==> config.mk <==
export PLATFORM = asap7
export DESIGN_NAME = mem_stage
export DESIGN_NICKNAME = d
export VERILOG_FILES = /design/src/rtl/mem_stage_pkg.sv /design/src/rtl/mem_access_fsm.sv /design/src/rtl/mem_stage.sv
export SDC_FILE = /design/constraint.sdc
export NUM_CORES = 1
export LEC_CHECK = 0
export ABC_AREA = 1
export BUFFER_PORTS_ARGS = -buffer_cell BUFx4_ASAP7_75t_R
export CORE_UTILIZATION = 40
export CORNER = BC
export DETAILED_ROUTE_END_ITERATION = 10
export PLACE_DENSITY = 0.59
export SLEW_MARGIN = 10
export SYNTH_ARGS = -nofsm -noshare
export SYNTH_HDL_FRONTEND = slang
export SYNTH_HIERARCHICAL = 1
export SYNTH_MINIMUM_KEEP_SIZE = 0
export SYNTH_SLANG_ARGS = --single-unit
==> constraint.sdc <==
# times in ps, capacitances in fF
create_clock -name clk -period 1050 [get_ports clk]
set_input_delay 105 -clock clk [delete_from_list [all_inputs] [get_ports clk]]
set_output_delay 105 -clock clk [all_outputs]
set_load 0.5 [all_outputs]
==> src/rtl/mem_stage_pkg.sv <==
// Shared LC-3b types for the MEM stage: opcode encoding, MEM FSM states,
// byte-enable codes and opcode classification helpers.
package mem_stage_pkg;

    typedef enum logic [3:0] {
        OP_BR   = 4'h0,
        OP_ADD  = 4'h1,
        OP_LDB  = 4'h2,
        OP_STB  = 4'h3,
        OP_JSR  = 4'h4,
        OP_AND  = 4'h5,
        OP_LDR  = 4'h6,
        OP_STR  = 4'h7,
        OP_RTI  = 4'h8,
        OP_NOT  = 4'h9,
        OP_LDI  = 4'ha,
        OP_STI  = 4'hb,
        OP_JMP  = 4'hc,
        OP_SHF  = 4'hd,
        OP_LEA  = 4'he,
        OP_TRAP = 4'hf
    } lc3b_opcode;

    typedef enum logic [1:0] {
        MEM_IDLE = 2'd0,
        MEM_IND  = 2'd1,
        MEM_ACC  = 2'd2
    } lc3b_mem_state;

    localparam logic [1:0] BE_NONE = 2'b00;
    localparam logic [1:0] BE_LOW  = 2'b01;
    localparam logic [1:0] BE_HIGH = 2'b10;
    localparam logic [1:0] BE_WORD = 2'b11;

    function automatic logic is_mem_op(input logic [3:0] op);
        return (op == OP_LDR) || (op == OP_STR) || (op == OP_LDB) ||
               (op == OP_STB) || (op == OP_LDI) || (op == OP_STI);
    endfunction

    function automatic logic is_store_op(input logic [3:0] op);
        return (op == OP_STR) || (op == OP_STB) || (op == OP_STI);
    endfunction

    function automatic logic is_byte_op(input logic [3:0] op);
        return (op == OP_LDB) || (op == OP_STB);
    endfunction

    function automatic logic is_indirect_op(input logic [3:0] op);
        return (op == OP_LDI) || (op == OP_STI);
    endfunction

endpackage

==> src/rtl/mem_access_fsm.sv <==
// Data-memory access sequencer: pointer read for indirect ops, final access,
// kill tracking for a flush that lands mid-access. Request strobes are
// combinational so an access can issue in the same cycle the op arrives.
module mem_access_fsm
    import mem_stage_pkg::*;
(
    input  logic          clk,
    input  logic          rst,
    input  logic          start,
    input  logic          flush,
    input  logic          indirect,
    input  logic          store,
    input  logic          dmem_resp,
    input  logic [15:0]   dmem_rdata,
    output lc3b_mem_state state,
    output logic [15:0]   ptr,
    output logic          killed,
    output logic          ind_phase,
    output logic          acc_phase,
    output logic          done,
    output logic          dmem_read,
    output logic          dmem_write
);

    // Sequencer state, indirect pointer and kill flag
    always_ff @(posedge clk or posedge rst) begin
        if (rst) begin
            state  <= MEM_IDLE;
            ptr    <= '0;
            killed <= 1'b0;
        end else begin
            case (state)
                MEM_IDLE: begin
                    if (start) begin
                        if (indirect) begin
                            if (dmem_resp) begin
                                ptr   <= dmem_rdata;
                                state <= MEM_ACC;
                            end else begin
                                state <= MEM_IND;
                            end
                        end else if (!dmem_resp) begin
                            state <= MEM_ACC;
                        end
                    end
                end
                MEM_IND: begin
                    if (flush) killed <= 1'b1;
                    if (dmem_resp) begin
                        ptr   <= dmem_rdata;
                        state <= MEM_ACC;
                    end
                end
                MEM_ACC: begin
                    if (dmem_resp) begin
                        state  <= MEM_IDLE;
                        killed <= 1'b0;
                    end else if (flush) begin
                        killed <= 1'b1;
                    end
                end
                default: state <= MEM_IDLE;
            endcase
        end
    end

    // Phase decode and request strobes; IDLE with a fresh op behaves as the first access cycle
    always_comb begin
        ind_phase  = (state == MEM_IND) || ((state == MEM_IDLE) && start && indirect);
        acc_phase  = (state == MEM_ACC) || ((state == MEM_IDLE) && start && !indirect);
        done       = acc_phase && dmem_resp;
        dmem_read  = ind_phase || (acc_phase && !store);
        dmem_write = acc_phase && store;
    end

endmodule

==> src/rtl/mem_stage.sv <==
// LC-3b MEM stage: drives the data-memory port for loads/stores (including
// LDI/STI indirection), stalls the front of the pipe while an access is
// outstanding, and owns the MEM/WB pipeline register.
module mem_stage
    import mem_stage_pkg::*;
#(
    parameter int unsigned INDIRECT_EN = 1
) (
    input  logic        clk,
    input  logic        reset,
    input  logic        valid_in,
    input  logic [3:0]  opcode_in,
    input  logic [15:0] alu_out_in,
    input  logic [15:0] store_data_in,
    input  logic [2:0]  dest_in,
    input  logic        control_flush,
    input  logic [15:0] dmem_rdata,
    input  logic        dmem_resp,
    output logic        dmem_read,
    output logic        dmem_write,
    output logic [1:0]  dmem_byte_enable,
    output logic [15:0] dmem_addr,
    output logic [15:0] dmem_wdata_out,
    output logic        mem_stall,
    output logic        mem_wb_valid,
    output logic [3:0]  mem_wb_opcode,
    output logic [15:0] mem_wb_alu_out,
    output logic [15:0] mem_wb_address,
    output logic [15:0] mem_wb_rdata,
    output logic [2:0]  mem_wb_dest
);

    lc3b_mem_state state;
    logic [15:0]   ptr;
    logic          killed;
    logic          ind_phase;
    logic          acc_phase;
    logic          done;
    logic          mem_op;
    logic          start;
    logic          indirect;
    logic          store;
    logic          byte_op;
    logic [3:0]    op_q;
    logic [15:0]   alu_q;
    logic [15:0]   sd_q;
    logic [3:0]    cur_op;
    logic [15:0]   cur_alu;
    logic [15:0]   cur_sd;
    logic [15:0]   acc_raw;

    // Once an access is in flight the request is driven from the captured op,
    // so a mid-access flush that releases EX/MEM cannot disturb addr/data/be.
    always_comb begin
        mem_op   = valid_in && is_mem_op(opcode_in);
        start    = mem_op && !control_flush && !reset;
        cur_op   = (state == MEM_IDLE) ? opcode_in     : op_q;
        cur_alu  = (state == MEM_IDLE) ? alu_out_in    : alu_q;
        cur_sd   = (state == MEM_IDLE) ? store_data_in : sd_q;
        indirect = (INDIRECT_EN != 0) && is_indirect_op(cur_op);
        store    = is_store_op(cur_op);
        byte_op  = is_byte_op(cur_op);
        acc_raw  = ((state == MEM_ACC) && indirect) ? ptr : cur_alu;
    end

    mem_access_fsm u_fsm (
        .clk        (clk),
        .rst        (reset),
        .start      (start),
        .flush      (control_flush),
        .indirect   (indirect),
        .store      (store),
        .dmem_resp  (dmem_resp),
        .dmem_rdata (dmem_rdata),
        .state      (state),
        .ptr        (ptr),
        .killed     (killed),
        .ind_phase  (ind_phase),
        .acc_phase  (acc_phase),
        .done       (done),
        .dmem_read  (dmem_read),
        .dmem_write (dmem_write)
    );

    // Capture the op that starts an access
    always_ff @(posedge clk or posedge reset) begin
        if (reset) begin
            op_q  <= '0;
            alu_q <= '0;
            sd_q  <= '0;
        end else if ((state == MEM_IDLE) && start) begin
            op_q  <= opcode_in;
            alu_q <= alu_out_in;
            sd_q  <= store_data_in;
        end
    end

    // Address, byte-lane and store-data formatting plus stall
    always_comb begin
        dmem_byte_enable = BE_NONE;
        dmem_addr        = {acc_raw[15:1], 1'b0};
        dmem_wdata_out   = byte_op ? {cur_sd[7:0], cur_sd[7:0]} : cur_sd;
        if (ind_phase) begin
            dmem_addr        = {cur_alu[15:1], 1'b0};
            dmem_byte_enable = BE_WORD;
        end else if (acc_phase) begin
            if (byte_op) begin
                dmem_addr        = acc_raw;
                dmem_byte_enable = acc_raw[0] ? BE_HIGH : BE_LOW;
            end else begin
                dmem_byte_enable = BE_WORD;
            end
        end
        mem_stall = mem_op && !done && !control_flush && !reset;
    end

    // MEM/WB pipeline register; flushed or killed ops become a BR bubble
    always_ff @(posedge clk or posedge reset) begin
        if (reset) begin
            mem_wb_valid   <= 1'b0;
            mem_wb_opcode  <= '0;
            mem_wb_alu_out <= '0;
            mem_wb_address <= '0;
            mem_wb_rdata   <= '0;
            mem_wb_dest    <= '0;
        end else if (!mem_stall) begin
            if (valid_in && !control_flush && !killed) begin
                mem_wb_valid   <= 1'b1;
                mem_wb_opcode  <= opcode_in;
                mem_wb_alu_out <= alu_out_in;
                mem_wb_address <= mem_op ? acc_raw : alu_out_in;
                mem_wb_rdata   <= mem_op ? dmem_rdata : '0;
                mem_wb_dest    <= dest_in;
            end else begin
                mem_wb_valid   <= 1'b0;
                mem_wb_opcode  <= OP_BR;
                mem_wb_alu_out <= '0;
                mem_wb_address <= '0;
                mem_wb_rdata   <= '0;
                mem_wb_dest    <= '0;
            end
        end
    end

endmodule
==> results of run 1 <==
[kinds of logic (layout without fill, tap and decap cells)]
group / after synthesis / in the layout / synth area share
AO/OA/AOI/OAI: 223 / 223 / 0.246
XOR/XNOR: 1 / 1 / 0.00157
buffers and inverters: 180 / 307 / 0.105
flip-flops: 111 / 111 / 0.413
other: 2 / 111 / 0.000858
AND/OR/NAND/NOR: 235 / 235 / 0.234
[Yosys cell counts]
cell	number	area (µm²)
INVx1	127	5.55
NAND2x1	116	10.1
DFFASRHQNx1	111	42.1
OAI21x1	67	7.81
NOR2x1	53	4.64
AO21x1	49	4.29
AOI21x1	37	4.32
OA21x2	35	3.57
OAI22x1	34	4.96
NAND3x1	33	5.29
BUFx2	23	1.68
AND2x2	18	1.57
BUFx3	8	0.700
NAND2x2	7	1.02
BUFx6f	6	0.875
INVx2	6	0.350
BUFx4f	5	0.583
AND3x1	4	0.350
BUFx12f	3	0.787
NOR2x2	2	0.292
TIEHIx1	2	0.0875
INVx3	1	0.0729
INVx6	1	0.117
NAND3x2	1	0.292
NOR3x2	1	0.292
OA211x2	1	0.117
XOR2x2	1	0.160
[path summary, 6_finish.rpt]
check / startpoint / endpoint / slack (ps) / cells past startpoint
worst max-delay path: u_fsm/state[1] / dmem_addr[12] / 396 / 10
min in group asynchronous: reset / mem_wb_rdata[9] / 77 / 2
worst max register to register: u_fsm/state[1] / mem_wb_dest[2] / 503 / 13
worst min register to register: u_fsm/ptr[5] / u_fsm/ptr[5] / 38 / 1
max in group asynchronous: reset / mem_wb_address[5] / 851 / 3
worst min-delay path: u_fsm/ptr[5] / u_fsm/ptr[5] / 38 / 1
[power by group through the flow]
| stage | registers (W) | clock network, W | logic [W] |
|---|---|---|---|
| 6_report | 0.000165 | 0.0000937 | 0.000121 |
| 5_1_grt | 0.000166 | 0.0000998 | 0.000127 |
| 4_1_cts | 0.000165 | 0.0000960 | 0.000121 |
| 3_5_place_dp | 0.000169 | 0 | 0.000120 |
| 3_3_place_gp | 0.000169 | 0 | 0.000120 |
| 2_1_floorplan | 0.000168 | 0 | 0.0000861 |
[area by class of cell]
type,instances,area (µm²)
Tie cell,111,4.86
Tap cell,116,3.38
Sequential cell,111,42.1
Clock buffer,12,1.40
Clock inverter,4,0.846
Multi-Input combinational cell,459,49.1
Fill cell,1360,126
Timing Repair Buffer,156,16.0
Inverter,135,6.11
[critical path, cell delays in order, from the launching register on]
cell	delay [ps]
DFFASRHQNx1	64
INVx1	42
INVx3	15
NAND2x2	75
OAI21x1	35
NOR3x2	53
AOI21x1	24
INVx1	45
INVx1	85
AOI21x1	20
BUFx4	22
[metrics by stage]
stage               utilization  cells  area [µm²]
floorplan                     -    861         107
global placement          0.486   1087         121
detailed placement        0.486   1087         121
CTS                       0.495   1103         124
global route              0.496   1104         124
finish                    0.496   1104         124
[layer usage]
layer | global-route usage | wire, µm
M3 | 0.160 | 1060
M4 | 0.0313 | 212
M6 | 0 | 0
M7 | 0 | 0
M2 | 0.213 | 937
M5 | 0.0249 | 90
[state kept, by name, indices dropped and copies added, names as in the netlist]
name	cells
u_fsm/ptr	16
op_q	4
sd_q	16
u_fsm/state	2
mem_wb_alu_out	16
mem_wb_rdata	16
u_fsm/killed	1
mem_wb_opcode	4
mem_wb_valid	1
mem_wb_dest	3
mem_wb_address	16
alu_q	16
==> flow_summary.toml, run 1 <==
[route]
route.antenna.remaining_nets = 0
vias = 7231
wirelength_um = 2300
wl_per_cell_um = 2.08
vias_per_cell = 6.55
drc = 0
drtIter0Drc = 146
dr.pass1.iters = 3

[clock_network]
post_cts_resized = 0
post-cts-setup-buffers = 0
clkSlewWorstSetupHoldPaths_ps = 24
cts_buffers = 9
cts_hold_buf = 0
cts.htree.levels = 3
cts_tree = "built"
clockBufferDepth = 2
cts-root-buf = "BUFx4"
clk_latency_ps = 52
cts_sinks = 111

[critical_path]
worstSetupPathType = "reg2out"
arrival_ps = 549
crit_path_end_kind = "output pin"
start_kind = "flip-flop"
crit_fanout = 54
crit_required_ps = 945

[flow_run]
maxCapViolCount = 0

[layout]
drive_above_1_share = 0.250
syn_to_final_growth_pct = 21.4
antennaDiodeCount = 0
final_cell_mix = "BUFx4, INVx1, NAND2x1, DFFASRHQNx1, TIEHIx1"
layout.nets = 1043
final_common_cell = "BUFx4"

[timing]
fmax_mhz = 1530
layout_setup_ws_ps = 396
rsz0062_at_grt = "false"
hold_viol_final = 0
final_max_slew_viol_count = 0
skew_ps = 3.98
fin_crit_sh = 0.623
worst_slew_pin_slew_ps = 266
period_minus_slack_ps = 654
relSlewSlack = 0.169
setup_violations = 0
worst_hold_slack_ps = 38.5
fin_setup_tns_ps = 0

[floorplan]
start_util = 0.409
rows = 58
pin_count = 153
die-height_um = 18.0
dieArea_um2 = 323
die_x_um = 18.0
core_um2 = 249

[pwr]
pwr-share-clk = 0.247
p_seq_frac = 0.435
internal-power_w = 0.000244
finalPower_w = 0.000379
ir_drop_uv = 934
p_leak_nw = 61.3
power.switching_w = 0.000135
power_density_nw_per_um2 = 3060
sw_frac_of_total = 0.356
comb_power_share = 0.318

[logic_synthesis]
syn_area_um2 = 102
synth_seq_cells = 111
synth_cell_types = 27
yosysSeqAreaShare = 0.413
netlist_instances = 752
syn_area_per_cell_um2 = 0.136
yosysWarnings = 33

[status]
status = "finished clean"

[global_route]
grt_overflow_total = 0
grtUsageTotal = 0.0870
grt_pass1_vias = 6687
grt_max_degree = 72
grt_pass1_wl_um = 3560

[place]
dp_hpwl_um = 1700
gp_congestion = 0.545
port_buffers = 152
post-place-ws_ps = 447

[min_path]
hold_class = "reg2reg"
Power figures use the tool's default switching activity.
==> inputs of run 2 (changes only) <==
clock period = 626 ps   (was 1050 ps; I/O delays follow)
==> run 2 against run 1 <==
Compared with the run above: sequential share of layout area rose by 0.13 points; clock skew rose by 0.68 ps; first-iteration DRC count fell by 3.4%; clock power rose by 64%; power rose by 67%; global-route usage rose by 0.15 points; final area fell by 0.39%; critical endpoint is now dmem_addr[10]; worst setup slack got worse by 350 ps; wire length rose by 1.2%; sequential power rose by 67%; largest power group unchanged; hold slack got worse by 13 ps; combinational power rose by 67%.
==> flow_summary.toml, run 2 (synthesized netlist as in run 1, its figures left out) <==
[floorplan]
core_um2 = 249
start_util = 0.409
rows = 58
die-height_um = 18.0
pin_count = 153
die_x_um = 18.0
dieArea_um2 = 323

[timing]
final_max_slew_viol_count = 0
relSlewSlack = 0.176
period_minus_slack_ps = 577
fin_crit_sh = 0.922
worst_slew_pin_slew_ps = 264
skew_ps = 4.66
fmax_mhz = 1730
rsz0062_at_grt = "false"
worst_hold_slack_ps = 25.7
fin_setup_tns_ps = 0
hold_viol_final = 0
setup_violations = 0

[critical_path]
start_kind = "flip-flop"
crit_required_ps = 563
crit_fanout = 25
rrSetupSlack_ps = 89
critical-path-slowest-cell = "INVx1"
crit_path_end_kind = "output pin"
critPathTopFamily = "buffers and inverters"
worstSetupPathType = "reg2out"
crit_top_cell = "INVx1"
crit_chain = "INVx1 -> INVx3 -> NAND2x2 -> OAI21x1 -> NOR3x2 -> AOI21x1 -> INVx1 -> INVx1 -> AOI21x1 -> BUFx4"
critPathMaxStageDelay_ps = 91
crit_buf_inv = 5
arrival_ps = 515

[status]
status = "finished clean"

[clock_network]
post-cts-setup-buffers = 0
post_cts_resized = 0
clkSlewWorstSetupHoldPaths_ps = 24
cts-root-buf = "BUFx4"
cts_sinks = 111
cts_hold_buf = 0
cts_buffers = 9
cts.htree.levels = 3
cts_tree = "built"
clockBufferDepth = 2
clk_latency_ps = 54

[route]
wirelength_um = 2320
drc = 0
drt-m2-wl_um = 973
wl_per_cell_um = 2.10
vias = 7142
wl_m4_um = 194
wl_m3_um = 1080
route.antenna.remaining_nets = 0
dr.pass1.iters = 4
vias_per_cell = 6.46
drtIter0Drc = 141
dr.max_layer_used = "M5"

[pwr]
internal-power_w = 0.000402
sw_frac_of_total = 0.364
p_seq_frac = 0.437
finalPower_w = 0.000632
p_leak_nw = 61.3
pwr-share-clk = 0.244
power.switching_w = 0.000230
comb_power_share = 0.319
ir_drop_uv = 1420
power_density_nw_per_um2 = 5120

[layout]
antennaDiodeCount = 0
drive_above_1_share = 0.251
fillers = 1368
layout.nets = 1044
final_common_cell = "BUFx4"
syn_to_final_growth_pct = 20.9
postLayoutCoreUtil = 0.494
final_cell_mix = "BUFx4, INVx1, NAND2x1, DFFASRHQNx1, TIEHIx1"
design_area_um2 = 123

[flow_run]
maxCapViolCount = 0

[place]
placed_area_um2 = 122
port_buffers = 152
dp_hpwl_um = 1680
gp_congestion = 0.553

[global_route]
grt_pass1_vias = 6651
grt_max_degree = 93
grtUsageTotal = 0.0885
grt_pass1_wl_um = 3620
grt_overflow_total = 0

[min_path]
hold_class = "in2reg"
-- run 2: cell type report --
cell class | instances | area, µm² | area share
Tie cell | 111 | 4.86 | 0.0394
Inverter | 135 | 6.11 | 0.0495
Clock buffer | 10 | 1.15 | 0.00934
Sequential cell | 111 | 42.1 | 0.341
Multi-Input combinational cell | 459 | 49.1 | 0.398
Timing Repair Buffer | 157 | 16.1 | 0.130
Tap cell | 116 | 3.38 | 0.0274
Clock inverter | 6 | 0.583 | 0.00473
-- run 2: power groups by stage --
stage	Clock [W]	Combinational, W	Sequential (W)
2_1_floorplan	0	0.000144	0.000281
3_3_place_gp	0	0.000202	0.000283
3_5_place_dp	0	0.000202	0.000283
4_1_cts	0.000156	0.000203	0.000277
5_1_grt	0.000163	0.000213	0.000279
6_report	0.000154	0.000202	0.000276
-- run 2: path summary, 6_finish.rpt --
| kind | startpoint | endpoint | cells after the start |
|---|---|---|---|
| worst min-delay path | dest_in[0] | mem_wb_dest[0] | 2 |
| worst min register to register | u_fsm/ptr[9] | u_fsm/ptr[9] | 1 |
| worst max-delay path | u_fsm/state[1] | dmem_addr[10] | 10 |
| max in group asynchronous | reset | mem_wb_address[1] | 3 |
| worst max register to register | u_fsm/state[1] | mem_wb_dest[2] | 14 |
| min in group asynchronous | reset | mem_wb_rdata[9] | 3 |
-- run 2: layer usage --
layer,track usage,vias up
M4,0.0266,85
M3,0.165,358
M1,-,2725
M6,0,0
M5,0.0258,0
M2,0.219,3974
M7,0,-
-- run 2: worst register-to-register path: stages (launching register included) --
cell	delay (ps)
DFFASRHQNx1	64
INVx1	39
INVx3	18
NAND2x2	33
OAI21x1	35
NOR3x2	52
INVx1	33
AOI21x1	20
NOR2x1	10
INVx1	10
NAND2x2	13
BUFx6f	43
NAND2x2	97
INVx2	39
AO21x1	18
-- run 2: per-stage QoR --
stage,instances,worst slack [ps]
4_1_cts,1105,47.1
2_1_floorplan,861,112
3_5_place_dp,1089,92.5
3_3_place_gp,1089,100
5_1_grt,1105,21.9
6_report,1105,48.9
